File: src/rtl/pipe_pkg.sv
// Shared types and widths for the memory-to-writeback pipeline boundary.
package pipe_pkg;
    localparam int DATA_W     = 24;
    localparam int REG_ADDR_W = 4;
    localparam int CNT_W      = 32;

    typedef struct packed {
        logic                  valid;
        logic                  we;
        logic                  load;
        logic [REG_ADDR_W-1:0] rd;
    } wb_ctrl_t;

    typedef enum logic {RUN = 1'b0, HELD = 1'b1} wb_state_t;
endpackage

File: src/rtl/mem_to_wb_stage_if.sv
// Memory-stage inputs, register-file write port and forwarding bus of the WB stage.
interface mem_to_wb_stage_if #(
    parameter int DATA_W     = pipe_pkg::DATA_W,
    parameter int REG_ADDR_W = pipe_pkg::REG_ADDR_W,
    parameter int CNT_W      = pipe_pkg::CNT_W
);
    logic                  valid_in;
    logic                  writeback_enable;
    logic                  read_enable;
    logic [DATA_W-1:0]     result;
    logic [DATA_W-1:0]     mem_read_data;
    logic [REG_ADDR_W-1:0] rd_in;
    logic                  stall;
    logic                  flush;
    logic                  reg_write_enable;
    logic [REG_ADDR_W-1:0] reg_write_addr;
    logic [DATA_W-1:0]     reg_write_data;
    logic                  fwd_valid;
    logic [REG_ADDR_W-1:0] fwd_addr;
    logic [DATA_W-1:0]     fwd_data;
    logic [CNT_W-1:0]      retire_count;

    modport master (
        output valid_in, writeback_enable, read_enable, result, mem_read_data,
               rd_in, stall, flush,
        input  reg_write_enable, reg_write_addr, reg_write_data,
               fwd_valid, fwd_addr, fwd_data, retire_count
    );

    modport slave (
        input  valid_in, writeback_enable, read_enable, result, mem_read_data,
               rd_in, stall, flush,
        output reg_write_enable, reg_write_addr, reg_write_data,
               fwd_valid, fwd_addr, fwd_data, retire_count
    );
endinterface

File: src/rtl/wb_stall_capture.sv
// Keeps a load's BRAM read data alive across a stall: the BRAM only presents
// it for one cycle, so it is captured on the edge the stall begins.
module wb_stall_capture
    import pipe_pkg::*;
(
    input  logic              clk,
    input  logic              rst,
    input  logic              stall,
    input  logic              flush,
    input  logic              wb_valid,
    input  logic              wb_load,
    input  logic [DATA_W-1:0] mem_read_data,
    output logic [DATA_W-1:0] load_data
);
    wb_state_t         state;
    logic [DATA_W-1:0] hold_data;

    always_ff @(posedge clk or negedge rst) begin
        if (!rst) begin
            state     <= RUN;
            hold_data <= '0;
        end else begin
            case (state)
                RUN: begin
                    if (stall && !flush && wb_valid && wb_load) begin
                        state     <= HELD;
                        hold_data <= mem_read_data;
                    end
                end
                HELD: begin
                    // flush drops the held load; hold_data is left as-is
                    if (!stall || flush) state <= RUN;
                end
                default: state <= RUN;
            endcase
        end
    end

    assign load_data = (state == HELD) ? hold_data : mem_read_data;
endmodule

File: src/rtl/mem_to_wb_stage.sv
// MEM/WB pipeline register and writeback select driving the register file and
// forwarding bus. Define MEM_WB_RETIRE_CNT_EN to build the retired-instruction counter.
module mem_to_wb_stage
    import pipe_pkg::*;
(
    input  logic             clk,
    input  logic             rst,
    mem_to_wb_stage_if.slave bus
);
    wb_ctrl_t          ctrl;
    logic [DATA_W-1:0] wb_result;
    logic [DATA_W-1:0] load_data;
    logic              write_en;
    logic [DATA_W-1:0] write_data;

    always_ff @(posedge clk or negedge rst) begin
        if (!rst) begin
            ctrl      <= '0;
            wb_result <= '0;
        end else if (bus.flush) begin
            ctrl.valid <= 1'b0;
            ctrl.we    <= 1'b0;
        end else if (!bus.stall) begin
            ctrl      <= '{valid: bus.valid_in,
                           we:    bus.writeback_enable & bus.valid_in,
                           load:  bus.read_enable,
                           rd:    bus.rd_in};
            wb_result <= bus.result;
        end
    end

    wb_stall_capture u_capture (
        .clk           (clk),
        .rst           (rst),
        .stall         (bus.stall),
        .flush         (bus.flush),
        .wb_valid      (ctrl.valid),
        .wb_load       (ctrl.load),
        .mem_read_data (bus.mem_read_data),
        .load_data     (load_data)
    );

    // Write is held off while stalled so a held instruction commits exactly once.
    assign write_en   = ctrl.valid & ctrl.we & ~bus.stall & (ctrl.rd != '0);
    assign write_data = ctrl.load ? load_data : wb_result;

    assign bus.reg_write_enable = write_en;
    assign bus.reg_write_addr   = ctrl.rd;
    assign bus.reg_write_data   = write_data;
    assign bus.fwd_valid        = write_en;
    assign bus.fwd_addr         = ctrl.rd;
    assign bus.fwd_data         = write_data;

`ifdef MEM_WB_RETIRE_CNT_EN
    logic [CNT_W-1:0] retire_q;

    always_ff @(posedge clk or negedge rst) begin
        if (!rst)                          retire_q <= '0;
        else if (ctrl.valid && !bus.stall) retire_q <= retire_q + CNT_W'(1);
    end

    assign bus.retire_count = retire_q;
`else
    assign bus.retire_count = '0;
`endif
endmodule

File: src/flat_wrapper.sv
// flat-port wrapper written by rule: the top's interface ports become plain ports
module mem_to_wb_stage_flat import pipe_pkg::*;
  (clk, rst, bus_valid_in, bus_writeback_enable, bus_read_enable, bus_result, bus_mem_read_data, bus_rd_in, bus_stall, bus_flush, bus_reg_write_enable, bus_reg_write_addr, bus_reg_write_data, bus_fwd_valid, bus_fwd_addr, bus_fwd_data, bus_retire_count);
  mem_to_wb_stage_if bus_i ();
  input  logic clk;
  input  logic rst;
  input wire logic [$bits(bus_i.valid_in)-1:0] bus_valid_in;
  input wire logic [$bits(bus_i.writeback_enable)-1:0] bus_writeback_enable;
  input wire logic [$bits(bus_i.read_enable)-1:0] bus_read_enable;
  input wire logic [$bits(bus_i.result)-1:0] bus_result;
  input wire logic [$bits(bus_i.mem_read_data)-1:0] bus_mem_read_data;
  input wire logic [$bits(bus_i.rd_in)-1:0] bus_rd_in;
  input wire logic [$bits(bus_i.stall)-1:0] bus_stall;
  input wire logic [$bits(bus_i.flush)-1:0] bus_flush;
  output wire logic [$bits(bus_i.reg_write_enable)-1:0] bus_reg_write_enable;
  output wire logic [$bits(bus_i.reg_write_addr)-1:0] bus_reg_write_addr;
  output wire logic [$bits(bus_i.reg_write_data)-1:0] bus_reg_write_data;
  output wire logic [$bits(bus_i.fwd_valid)-1:0] bus_fwd_valid;
  output wire logic [$bits(bus_i.fwd_addr)-1:0] bus_fwd_addr;
  output wire logic [$bits(bus_i.fwd_data)-1:0] bus_fwd_data;
  output wire logic [$bits(bus_i.retire_count)-1:0] bus_retire_count;
  assign bus_i.valid_in = bus_valid_in;
  assign bus_i.writeback_enable = bus_writeback_enable;
  assign bus_i.read_enable = bus_read_enable;
  assign bus_i.result = bus_result;
  assign bus_i.mem_read_data = bus_mem_read_data;
  assign bus_i.rd_in = bus_rd_in;
  assign bus_i.stall = bus_stall;
  assign bus_i.flush = bus_flush;
  assign bus_reg_write_enable = bus_i.reg_write_enable;
  assign bus_reg_write_addr = bus_i.reg_write_addr;
  assign bus_reg_write_data = bus_i.reg_write_data;
  assign bus_fwd_valid = bus_i.fwd_valid;
  assign bus_fwd_addr = bus_i.fwd_addr;
  assign bus_fwd_data = bus_i.fwd_data;
  assign bus_retire_count = bus_i.retire_count;
  mem_to_wb_stage u_core (.clk(clk), .rst(rst), .bus(bus_i));
endmodule
File: config.mk
export PLATFORM = asap7
export DESIGN_NAME = mem_to_wb_stage_flat
export DESIGN_NICKNAME = d
export VERILOG_FILES = /design/src/rtl/pipe_pkg.sv /design/src/rtl/mem_to_wb_stage_if.sv /design/src/rtl/wb_stall_capture.sv /design/src/rtl/mem_to_wb_stage.sv /design/src/flat_wrapper.sv
export SDC_FILE = /design/constraint.sdc
export NUM_CORES = 1
export LEC_CHECK = 0
export ABC_CLOCK_PERIOD_IN_PS = 430
export BUFFER_PORTS_ARGS = -buffer_cell BUFx4_ASAP7_75t_R
export CAP_MARGIN = 15
export CORE_UTILIZATION = 50
export CORNER = BC
export DETAILED_ROUTE_END_ITERATION = 12
export PLACE_DENSITY = 0.84
export SYNTH_ARGS = -nofsm -noshare
export SYNTH_HDL_FRONTEND = slang
export SYNTH_SLANG_ARGS = --single-unit
File: constraint.sdc
# times in ps, capacitances in fF
create_clock -name clk -period 430 [get_ports clk]
set_clock_uncertainty 5 [all_clocks]
set_input_delay 64.5 -clock clk [delete_from_list [all_inputs] [get_ports clk]]
set_output_delay 64.5 -clock clk [all_outputs]
set_load 5 [all_outputs]
==> metrics.txt, run 1 <==
# TYPE chip_impl_metric gauge
chip_impl_info{name="hold_path_class",value="primary input to async pin"} 1
chip_impl_metric{name="slew_viol_final",unit=""} 0
chip_impl_metric{name="rows",unit=""} 36
chip_impl_info{name="dominantRegCellSynth",value="DFFASRHQNx1_ASAP7_75t_R"} 1
chip_impl_info{name="outcome",value="completed"} 1
chip_impl_metric{name="grt_remaining_overflow",unit=""} 0
chip_impl_metric{name="worstMarginPinSlew",unit="ps"} 186
chip_impl_metric{name="finalWorstPathRequiredPeriod",unit="ps"} 308
chip_impl_metric{name="hpwl_after_dpl",unit="um"} 768
chip_impl_metric{name="clock_latency_on_the_worst_skew_pair",unit="ps"} 43
chip_impl_metric{name="synth_seq_cells",unit=""} 56
chip_impl_metric{name="detailedRoute.firstIterationViolations",unit=""} 94
chip_impl_metric{name="cts_resized",unit=""} 0
chip_impl_metric{name="route.final.wire_length",unit="mm"} 1.05
chip_impl_metric{name="multi_input_area",unit="um^2"} 19.6
chip_impl_metric{name="wl_per_cell",unit="um"} 1.85
chip_impl_metric{name="power_per_cell_area",unit="nW/um^2"} 10400
chip_impl_metric{name="synth_async_sr_flop_share",unit="%"} 100
chip_impl_metric{name="switching_power",unit="mW"} 0.244
chip_impl_metric{name="cp.arrival",unit="ps"} 238
chip_impl_metric{name="fp.dieW",unit="um"} 12.0
chip_impl_info{name="critical_path.endpoint_type",value="primary output"} 1
chip_impl_metric{name="highest_attainable_clock_frequency",unit="GHz"} 3.25
chip_impl_metric{name="final_cells",unit=""} 568
chip_impl_metric{name="numPlacedInstances",unit=""} 560
chip_impl_metric{name="dpl-instance-area",unit="um^2"} 60.3
chip_impl_metric{name="finish.instance_area",unit="um^2"} 61.0
chip_impl_metric{name="sw_frac_of_total",unit="%"} 38.5
chip_impl_metric{name="fp.dieArea",unit="um^2"} 143
chip_impl_metric{name="quantity_of_i_o_buffers_inserted_on_ports",unit=""} 116
chip_impl_info{name="synth_largest_area_cell",value="DFFASRHQNx1_ASAP7_75t_R"} 1
chip_impl_metric{name="report.final.hold_viol_count",unit=""} 0
chip_impl_info{name="setup.worst_path.start_class",value="flop"} 1
chip_impl_metric{name="worstPathMaxFanout",unit=""} 25
chip_impl_metric{name="critical_path_required",unit="ps"} 361
chip_impl_metric{name="power.total",unit="mW"} 0.634
chip_impl_metric{name="cts.sink_count",unit=""} 56
chip_impl_metric{name="power.clock.fraction",unit="%"} 14.6
chip_impl_metric{name="synth_top_area_share",unit="%"} 42.8
chip_impl_metric{name="maxCapViolations",unit=""} 0
chip_impl_metric{name="initial_core_util",unit="%"} 51.4
chip_impl_metric{name="area_grow_syn2layout",unit="%"} 22.9
chip_impl_metric{name="grt_max_degree",unit=""} 58
chip_impl_info{name="rsz0062_at_grt",value="no"} 1
chip_impl_metric{name="cts_max_path_buffers",unit=""} 2
chip_impl_metric{name="ioPinCount",unit=""} 149
chip_impl_info{name="clock_tree_from_tritoncts",value="built"} 1
chip_impl_metric{name="clkSlewWorstSetupHoldPaths",unit="ps"} 36
chip_impl_metric{name="fill_cells",unit=""} 554
chip_impl_metric{name="comb_power_share",unit="%"} 45.5
chip_impl_metric{name="syn_area",unit="um^2"} 49.6
chip_impl_metric{name="synth-seq-area-share",unit="%"} 42.8
chip_impl_metric{name="fin_tns_setup",unit="ps"} 0
chip_impl_metric{name="cts.htree.levels",unit=""} 2
chip_impl_metric{name="post_cts.repair.setup_buffers",unit=""} 0
chip_impl_info{name="ys_top_cells_by_area",value="DFFASRHQNx1_ASAP7_75t_R (43%), BUFx2_ASAP7_75t_R (12%), NOR2x1_ASAP7_75t_R (5.6%)"} 1
chip_impl_metric{name="syn-instance-count",unit=""} 376
chip_impl_metric{name="netlist-cell-type-count",unit=""} 26
chip_impl_metric{name="drive_gt1_share",unit="%"} 37.1
chip_impl_metric{name="power_leakage",unit="nW"} 28.4
chip_impl_info{name="crit_type",value="flop to primary output"} 1
chip_impl_info{name="clock_tree.root_cell",value="BUFx2_ASAP7_75t_R"} 1
chip_impl_metric{name="worst_slew_margin_rel",unit="%"} 41.9
chip_impl_metric{name="vias",unit=""} 3684
chip_impl_metric{name="power_frac_seq",unit="%"} 39.9
chip_impl_metric{name="drt-vias-per-instance",unit=""} 6.49
chip_impl_metric{name="detail-route-antenna-nets",unit=""} 0
chip_impl_metric{name="core_area",unit="um^2"} 96.6
chip_impl_metric{name="layout.nets",unit=""} 554
chip_impl_metric{name="min_period_over_period",unit="%"} 71.5
chip_impl_metric{name="tritoncts.num_buffers",unit=""} 5
chip_impl_metric{name="ys_warns",unit=""} 1
chip_impl_metric{name="cellInternalPower",unit="mW"} 0.390
chip_impl_metric{name="drtPass1Iterations",unit=""} 4
chip_impl_metric{name="n_antenna_cell",unit=""} 0
chip_impl_metric{name="remaining_drc_errors",unit=""} 0
chip_impl_metric{name="register_area",unit="um^2"} 21.2
chip_impl_metric{name="max-vdd-ir-drop",unit="mV"} 3.12
chip_impl_metric{name="syn_avg_cell_area",unit="um^2"} 0.132
chip_impl_metric{name="wire_length_of_the_first_global_routing_pass",unit="mm"} 1.64
chip_impl_metric{name="final-setup-viol-count",unit=""} 0
chip_impl_metric{name="postCtsHoldBufs",unit=""} 0
chip_impl_metric{name="first_global_vias",unit=""} 3611
chip_impl_metric{name="die-height",unit="um"} 12.0
chip_impl_metric{name="finalWeightedCongestion",unit=""} 0.529
chip_impl_metric{name="grt_util_all_layers",unit="%"} 8.80
worst max-delay path, stage by stage, from the launching register on:
cell and delay, ps:
DFFASRHQNx1_ASAP7_75t_R 48, INVx1_ASAP7_75t_R 43, OA211x2_ASAP7_75t_R 56, AOI21x1_ASAP7_75t_R 12, BUFx4_ASAP7_75t_R 25
per-layer routing:
metal  wire length, um  vias to the layer above  global-route usage [%]
M1                   -                     1357                       -
M2                 359                     1938                    18.7
M3                 473                      306                    16.9
M4                 139                       83                    4.29
M5                  80                        0                    3.60
M6                   0                        0                       0
M7                   0                        -                       0
cell families after synthesis:
| kind of cell | after synthesis | synth area share [%] |
|---|---|---|
| AND/OR/NAND/NOR | 89 | 17.5 |
| flip-flops | 56 | 42.8 |
| AO/OA/AOI/OAI | 103 | 22.0 |
| other | 2 | 0.176 |
| buffers and inverters | 126 | 17.5 |
synthesized netlist by cell type (3+ instances only):
master	instances
OA211x2_ASAP7_75t_R	24
BUFx2_ASAP7_75t_R	80
AO21x1_ASAP7_75t_R	28
OR5x1_ASAP7_75t_R	24
NAND2x1_ASAP7_75t_R	24
BUFx3_ASAP7_75t_R	5
NOR2x1_ASAP7_75t_R	32
AOI21x1_ASAP7_75t_R	23
INVx1_ASAP7_75t_R	33
BUFx4f_ASAP7_75t_R	3
BUFx6f_ASAP7_75t_R	4
DFFASRHQNx1_ASAP7_75t_R	56
OA21x2_ASAP7_75t_R	27
registers in the layout, indices dropped and copies added (netlist names):
register and count:
u_core.wb_result 24, u_core.u_capture.hold_data 24, u_core.bus.fwd_addr 4, u_core.ctrl 3
u_core.u_capture.state 1
metrics by stage:
step / hold slack [ps] / utilization, % / setup WS (ps)
global placement: 44.3 / 62.4 / 182
detailed placement: 44.1 / 62.4 / 181
global route: 26.4 / 63.2 / 113
CTS: 29.1 / 63.2 / 129
floorplan: 42.6 / - / 190
finish: 27.8 / 63.2 / 122
area by class of cell:
type	instances	area share, %
Clock buffer	7	1.00
Clock inverter	1	0.143
Inverter	34	2.46
Multi-Input combinational cell	192	32.1
Sequential cell	56	34.8
Tap cell	72	3.44
Tie cell	88	6.31
Timing Repair Buffer	118	19.7
worst paths after layout:
check,end,cells past startpoint,startpoint,slack (ps)
worst max-delay path,bus_reg_write_data[1],4,u_core.ctrl[4],122
worst min-delay path,u_core.wb_result[1],1,rst,28
worst max register to register,u_core.u_capture.hold_data[4],3,u_core.u_capture.state,207
worst min register to register,u_core.u_capture.hold_data[17],2,u_core.u_capture.hold_data[17],46
max in group asynchronous,u_core.wb_result[17],1,rst,361
min in group clk,u_core.bus.fwd_addr[0],2,bus_rd_in[0],30
layout by cell type (no fill, tap or decap), drive strengths merged:
master,n
OR4,1
BUF,125
AND4,2
AND2,1
AO21,28
DFFASRHQN,56
OR2,2
OA211,24
TIEHI,56
TIELO,32
AO31,1
NOR2,33
NAND2,24
OA21,27
INV,35
OR3,1
AND3,1
OR5,24
AOI21,23
power by group through the flow:
stage / Clock, mW / Combinational [mW] / Sequential (mW)
finish: 0.0924 / 0.288 / 0.253
global route: 0.0989 / 0.299 / 0.256
CTS: 0.0936 / 0.289 / 0.253
detailed placement: 0 / 0.288 / 0.258
global placement: 0 / 0.286 / 0.257
floorplan: 0 / 0.222 / 0.254
(Power assumes the default switching activity.)
==> run 2: changes to the inputs <==
--- a/config.mk
+++ b/config.mk
@@ -5,7 +5,7 @@
 export SDC_FILE = /design/constraint.sdc
 export NUM_CORES = 1
 export LEC_CHECK = 0
-export ABC_CLOCK_PERIOD_IN_PS = 430
+export ABC_CLOCK_PERIOD_IN_PS = 300
 export BUFFER_PORTS_ARGS = -buffer_cell BUFx4_ASAP7_75t_R
 export CAP_MARGIN = 15
 export CORE_UTILIZATION = 50
==> constraint.sdc (replaced) <==
# times in ps, capacitances in fF
create_clock -name clk -period 300 [get_ports clk]
set_clock_uncertainty 5 [all_clocks]
set_input_delay 45 -clock clk [delete_from_list [all_inputs] [get_ports clk]]
set_output_delay 45 -clock clk [all_outputs]
set_load 5 [all_outputs]
==> metrics.txt, run 2 (synthesis results as in run 1) <==
# TYPE chip_impl_metric gauge
chip_impl_metric{name="area_grow_syn2layout",unit="%"} 23.9
chip_impl_info{name="hold_path_class",value="primary input to async pin"} 1
chip_impl_metric{name="dpl-instance-area",unit="um^2"} 60.8
chip_impl_info{name="crit_chain",value="INVx1 > OA211x2 > AOI21x1 > BUFx4"} 1
chip_impl_info{name="clock_tree.root_cell",value="BUFx2_ASAP7_75t_R"} 1
chip_impl_metric{name="crit_path_max_incr_delay",unit="ps"} 55
chip_impl_metric{name="report.final.hold_viol_count",unit=""} 0
chip_impl_metric{name="maxCapViolations",unit=""} 0
chip_impl_metric{name="worstPathMaxFanout",unit=""} 25
chip_impl_metric{name="final-setup-viol-count",unit=""} 0
chip_impl_metric{name="fp.dieW",unit="um"} 12.0
chip_impl_metric{name="vias",unit=""} 3740
chip_impl_metric{name="ff2ff_setup_slack",unit="ps"} 85
chip_impl_metric{name="drt-vias-per-instance",unit=""} 6.55
chip_impl_info{name="critical_path.startpoint",value="u_core.ctrl[4]"} 1
chip_impl_info{name="most-common-layout-cells",value="BUFx4_ASAP7_75t_R (116), DFFASRHQNx1_ASAP7_75t_R (56), TIEHIx1_ASAP7_75t_R (56), INVx1_ASAP7_75t_R (33)"} 1
chip_impl_metric{name="min_period_over_period",unit="%"} 94.5
chip_impl_metric{name="rows",unit=""} 36
chip_impl_metric{name="highest_attainable_clock_frequency",unit="GHz"} 3.53
chip_impl_metric{name="remaining_drc_errors",unit=""} 0
chip_impl_metric{name="wl_per_cell",unit="um"} 1.87
chip_impl_info{name="worst_r2r_startpoint",value="u_core.ctrl[4]"} 1
chip_impl_info{name="critPathSlowestCell",value="OA211x2_ASAP7_75t_R"} 1
chip_impl_metric{name="grt_util_all_layers",unit="%"} 9.15
chip_impl_metric{name="core_area",unit="um^2"} 96.6
chip_impl_metric{name="cp.arrival",unit="ps"} 233
chip_impl_metric{name="post_cts.repair.setup_buffers",unit=""} 0
chip_impl_metric{name="worstMarginPinSlew",unit="ps"} 130
chip_impl_metric{name="grt_max_degree",unit=""} 57
chip_impl_metric{name="grt_remaining_overflow",unit=""} 0
chip_impl_metric{name="clock_latency_on_the_worst_skew_pair",unit="ps"} 42
chip_impl_metric{name="power.total",unit="mW"} 0.916
chip_impl_metric{name="n_antenna_cell",unit=""} 0
chip_impl_metric{name="fill_cells",unit=""} 527
chip_impl_metric{name="slew_viol_final",unit=""} 0
chip_impl_metric{name="ioPinCount",unit=""} 149
chip_impl_metric{name="drive_gt1_share",unit="%"} 37.5
chip_impl_metric{name="switching_power",unit="mW"} 0.348
chip_impl_metric{name="sw_frac_of_total",unit="%"} 38.0
chip_impl_metric{name="power.clock.fraction",unit="%"} 15.1
chip_impl_metric{name="hpwl_after_dpl",unit="um"} 781
chip_impl_metric{name="detailedRoute.firstIterationViolations",unit=""} 98
chip_impl_info{name="layout_commonest_cell",value="BUFx4_ASAP7_75t_R"} 1
chip_impl_metric{name="worst_slew_margin_rel",unit="%"} 59.4
chip_impl_metric{name="cts.sink_count",unit=""} 56
chip_impl_info{name="outcome",value="completed"} 1
chip_impl_metric{name="fin_tns_setup",unit="ps"} 0
chip_impl_metric{name="route.final.wire_length",unit="mm"} 1.07
chip_impl_metric{name="finish.instance_area",unit="um^2"} 61.5
chip_impl_metric{name="cts_resized",unit=""} 0
chip_impl_metric{name="detail-route-antenna-nets",unit=""} 0
chip_impl_info{name="critical_path.endpoint_type",value="primary output"} 1
chip_impl_info{name="clock_tree_from_tritoncts",value="built"} 1
chip_impl_metric{name="initial_core_util",unit="%"} 51.4
chip_impl_metric{name="cellInternalPower",unit="mW"} 0.568
chip_impl_metric{name="power_frac_seq",unit="%"} 39.7
chip_impl_info{name="rsz0062_at_grt",value="no"} 1
chip_impl_metric{name="cts_max_path_buffers",unit=""} 2
chip_impl_info{name="setup.worst_path.start_class",value="flop"} 1
chip_impl_metric{name="power_per_cell_area",unit="nW/um^2"} 14900
chip_impl_metric{name="drtPass1Iterations",unit=""} 3
chip_impl_metric{name="quantity_of_i_o_buffers_inserted_on_ports",unit=""} 116
chip_impl_metric{name="fp.dieArea",unit="um^2"} 143
chip_impl_metric{name="first_global_vias",unit=""} 3637
chip_impl_metric{name="tritoncts.num_buffers",unit=""} 5
chip_impl_info{name="crit_type",value="flop to primary output"} 1
chip_impl_metric{name="clkSlewWorstSetupHoldPaths",unit="ps"} 34
chip_impl_metric{name="max-vdd-ir-drop",unit="mV"} 4.06
chip_impl_metric{name="die-height",unit="um"} 12.0
chip_impl_metric{name="comb_power_share",unit="%"} 45.2
chip_impl_metric{name="layout.nets",unit=""} 558
chip_impl_metric{name="wire_length_of_the_first_global_routing_pass",unit="mm"} 1.68
chip_impl_metric{name="power_leakage",unit="nW"} 29.0
chip_impl_metric{name="critical_path.n_buffers_inverters",unit=""} 2
chip_impl_metric{name="finalWeightedCongestion",unit=""} 0.542
chip_impl_metric{name="critical_path_required",unit="ps"} 250
chip_impl_metric{name="cts.htree.levels",unit=""} 2
chip_impl_metric{name="finalWorstPathRequiredPeriod",unit="ps"} 283
chip_impl_info{name="path_delay_family",value="buffers and inverters"} 1
chip_impl_metric{name="postCtsHoldBufs",unit=""} 0
## run 2: worst paths after layout
path / end / cells after the start
worst max-delay path: bus_reg_write_data[9] / 4
worst min-delay path: u_core.wb_result[3] / 1
worst max register to register: u_core.u_capture.hold_data[11] / 4
worst min register to register: u_core.u_capture.hold_data[3] / 2
max in group asynchronous: u_core.u_capture.hold_data[10] / 1
min in group clk: u_core.bus.fwd_addr[2] / 2
## run 2: metal layers
layer	track usage (%)	up-vias	wire (um)
M7	0	-	0
M6	0	0	0
M5	3.66	0	81
M4	4.66	84	152
M3	17.5	319	476
M2	19.6	1973	358
M1	-	1364	-
## run 2: area by class of cell
cell class | instances | area, um^2 | area share [%]
Sequential cell | 56 | 21.2 | 34.5
Timing Repair Buffer | 122 | 12.5 | 20.3
Tie cell | 88 | 3.85 | 6.26
Clock buffer | 7 | 0.714 | 1.16
Tap cell | 72 | 2.10 | 3.41
Multi-Input combinational cell | 192 | 19.6 | 31.9
Inverter | 34 | 1.50 | 2.44
## run 2: metrics by stage
stage	setup slack (ps)	utilization, %	cells	hold slack (ps)
2_1_floorplan	79.3	-	462	23.1
3_3_place_gp	72.4	62.9	564	44.1
3_5_place_dp	67.9	62.9	564	44.4
4_1_cts	17.5	63.7	571	10.4
5_1_grt	7.96	63.7	571	8.01
6_report	16.5	63.7	571	6.90
## run 2: power groups by stage
stage | clock network, mW | registers [mW] | logic [mW]
floorplan | 0 | 0.364 | 0.318
global placement | 0 | 0.369 | 0.410
detailed placement | 0 | 0.370 | 0.414
CTS | 0.140 | 0.363 | 0.415
global route | 0.146 | 0.367 | 0.429
finish | 0.138 | 0.363 | 0.414
## run 2: worst reg2reg max path: stages, from the launching register on
cell	delay [ps]
DFFASRHQNx1_ASAP7_75t_R	47
BUFx3_ASAP7_75t_R	42
NOR2x1_ASAP7_75t_R	21
AND4x2_ASAP7_75t_R	56
OA21x2_ASAP7_75t_R	32
==> run 3: changes to the inputs <==
--- a/config.mk
+++ b/config.mk
@@ -8,10 +8,10 @@
 export ABC_CLOCK_PERIOD_IN_PS = 300
 export BUFFER_PORTS_ARGS = -buffer_cell BUFx4_ASAP7_75t_R
 export CAP_MARGIN = 15
-export CORE_UTILIZATION = 50
+export CORE_UTILIZATION = 51
 export CORNER = BC
 export DETAILED_ROUTE_END_ITERATION = 12
-export PLACE_DENSITY = 0.84
+export PLACE_DENSITY = 0.85
 export SYNTH_ARGS = -nofsm -noshare
 export SYNTH_HDL_FRONTEND = slang
 export SYNTH_SLANG_ARGS = --single-unit
==> metrics.txt, run 3 (synthesis results as in run 1) <==
# TYPE chip_impl_metric gauge
chip_impl_info{name="crit_chain",value="INVx1 > OA211x2 > AOI21x1 > BUFx4"} 1
chip_impl_metric{name="route.final.wire_length",unit="mm"} 1.06
chip_impl_metric{name="vias",unit=""} 3691
chip_impl_info{name="most_congested_layer_reported_by_global_routing",value="M2"} 1
chip_impl_metric{name="drt-vias-per-instance",unit=""} 6.45
chip_impl_metric{name="worstPathMaxFanout",unit=""} 25
chip_impl_info{name="outcome",value="completed"} 1
chip_impl_metric{name="grt_max_degree",unit=""} 57
chip_impl_metric{name="power_leakage",unit="nW"} 28.8
chip_impl_metric{name="finalWorstPathRequiredPeriod",unit="ps"} 284
chip_impl_metric{name="quantity_of_i_o_buffers_inserted_on_ports",unit=""} 116
chip_impl_metric{name="fp.dieArea",unit="um^2"} 141
chip_impl_metric{name="rows",unit=""} 36
chip_impl_metric{name="dpl-instance-area",unit="um^2"} 60.7
chip_impl_metric{name="wl_per_cell",unit="um"} 1.85
chip_impl_metric{name="cts.htree.levels",unit=""} 2
chip_impl_metric{name="crit_path_max_incr_delay",unit="ps"} 55
chip_impl_metric{name="fp.dieW",unit="um"} 11.9
chip_impl_metric{name="grt_remaining_overflow",unit=""} 0
chip_impl_metric{name="drtPass1Iterations",unit=""} 4
chip_impl_metric{name="detailedRoute.firstIterationViolations",unit=""} 95
chip_impl_metric{name="wire_length_of_the_first_global_routing_pass",unit="mm"} 1.68
chip_impl_metric{name="die-height",unit="um"} 11.9
chip_impl_metric{name="initial_core_util",unit="%"} 52.0
chip_impl_info{name="hold_path_class",value="primary input to async pin"} 1
chip_impl_metric{name="postCtsHoldBufs",unit=""} 0
chip_impl_metric{name="first_global_vias",unit=""} 3638
chip_impl_info{name="critPathSlowestCell",value="OA211x2_ASAP7_75t_R"} 1
chip_impl_metric{name="report.final.hold_viol_count",unit=""} 0
chip_impl_metric{name="tritoncts.num_buffers",unit=""} 5
chip_impl_metric{name="cts.sink_count",unit=""} 56
chip_impl_metric{name="maxCapViolations",unit=""} 0
chip_impl_metric{name="max-vdd-ir-drop",unit="mV"} 3.97
chip_impl_metric{name="power_per_cell_area",unit="nW/um^2"} 14800
chip_impl_metric{name="hpwl_after_dpl",unit="um"} 791
chip_impl_info{name="clock_tree.root_cell",value="BUFx2_ASAP7_75t_R"} 1
chip_impl_metric{name="critical_path_required",unit="ps"} 250
chip_impl_metric{name="highest_attainable_clock_frequency",unit="GHz"} 3.52
chip_impl_metric{name="area_grow_syn2layout",unit="%"} 23.6
chip_impl_metric{name="fin_tns_setup",unit="ps"} 0
chip_impl_metric{name="n_antenna_cell",unit=""} 0
chip_impl_metric{name="post_cts.repair.setup_buffers",unit=""} 0
chip_impl_metric{name="core_area",unit="um^2"} 95.5
chip_impl_info{name="crit_type",value="flop to primary output"} 1
chip_impl_metric{name="cts_resized",unit=""} 0
chip_impl_info{name="clock_tree_from_tritoncts",value="built"} 1
chip_impl_metric{name="remaining_drc_errors",unit=""} 0
chip_impl_info{name="rsz0062_at_grt",value="no"} 1
chip_impl_metric{name="cp.arrival",unit="ps"} 234
chip_impl_metric{name="groute.layer.m2.usage",unit="%"} 19.6
chip_impl_metric{name="final-setup-viol-count",unit=""} 0
chip_impl_metric{name="worstMarginPinSlew",unit="ps"} 128
chip_impl_metric{name="groute.layer.m3.usage",unit="%"} 17.4
chip_impl_metric{name="slew_viol_final",unit=""} 0
chip_impl_metric{name="fill_cells",unit=""} 546
chip_impl_info{name="layout_commonest_cell",value="BUFx4_ASAP7_75t_R"} 1
chip_impl_info{name="most-common-layout-cells",value="BUFx4_ASAP7_75t_R (116), DFFASRHQNx1_ASAP7_75t_R (56), TIEHIx1_ASAP7_75t_R (56), INVx1_ASAP7_75t_R (33)"} 1
chip_impl_metric{name="cts_max_path_buffers",unit=""} 2
chip_impl_metric{name="finalWeightedCongestion",unit=""} 0.540
chip_impl_metric{name="min_period_over_period",unit="%"} 94.8
chip_impl_metric{name="layout.nets",unit=""} 558
chip_impl_metric{name="grt_util_m4",unit="%"} 4.39
chip_impl_metric{name="detail-route-antenna-nets",unit=""} 0
chip_impl_info{name="setup.worst_path.start_class",value="flop"} 1
chip_impl_metric{name="worst_slew_margin_rel",unit="%"} 59.9
chip_impl_info{name="critical_path.endpoint_type",value="primary output"} 1
chip_impl_metric{name="clock_latency_on_the_worst_skew_pair",unit="ps"} 43
chip_impl_metric{name="clkSlewWorstSetupHoldPaths",unit="ps"} 35
chip_impl_metric{name="ioPinCount",unit=""} 149
chip_impl_metric{name="finish.instance_area",unit="um^2"} 61.4
chip_impl_metric{name="drive_gt1_share",unit="%"} 37.6
chip_impl_metric{name="grt_util_all_layers",unit="%"} 9.19
-- run 3: cell count changes in the layout (fill, tap and decap cells not counted) --
cell | previous run | this run
BUFx2_ASAP7_75t_R | 5 | 6
BUFx3_ASAP7_75t_R | 4 | 6
BUFx8_ASAP7_75t_R | 2 | 1
INVx4_ASAP7_75t_R | 0 | 1
BUFx6f_ASAP7_75t_R | 2 | 0
-- run 3: area by class of cell --
cell class              instances  area (um^2)  share of cell area, %
clock inverters                 1       0.0875                  0.143
repair buffers                122         12.4                   20.2
flip-flops and latches         56         21.2                   34.6
inverters                      34         1.50                   2.45
tie cells                      88         3.85                   6.27
multi-input cells             192         19.6                   32.0
clock buffers                   7        0.612                  0.998
well taps                      72         2.10                   3.42
-- run 3: routing by layer --
layer	routed length, um	up-vias
M1	-	1365
M2	358	1959
M3	480	280
M4	138	85
M5	80	2
M6	0	0
M7	0	-
-- run 3: worst paths after layout --
path | start | endpoint | cells past startpoint | slack [ps]
setup / recovery | u_core.ctrl[4] | bus_fwd_data[13] | 4 | 16
hold / removal | rst | u_core.wb_result[3] | 1 | 7
setup reg to reg | u_core.ctrl[4] | u_core.u_capture.hold_data[12] | 4 | 85
hold reg to reg | u_core.u_capture.hold_data[4] | u_core.u_capture.hold_data[4] | 2 | 46
max in group asynchronous | rst | u_core.wb_result[18] | 1 | 247
min in group clk | bus_result[9] | u_core.wb_result[9] | 2 | 10
-- run 3: stage by stage --
stage	worst slack [ps]	power, mW	hold slack (ps)	util (%)	instances
floorplan	79.3	0.682	23.1	-	462
global placement	73.0	0.777	43.9	63.5	564
detailed placement	69.2	0.783	44.1	63.5	564
CTS	16.0	0.913	9.63	64.2	572
global route	5.72	0.938	6.94	64.2	572
finish	15.6	0.909	7.32	64.2	572
-- run 3: worst max-delay path: cells and delay by family (launching register included) --
kind | cells | cell delay [ps]
flops | 1 | 48
buf+inv | 2 | 71
compound gates | 2 | 67
-- run 3: report_power, final --
part	internal [mW]	switching [mW]	leakage, nW
Combinational	0.194	0.219	21.8
Sequential	0.320	0.0426	6.47
Clock	0.0446	0.0884	0.478
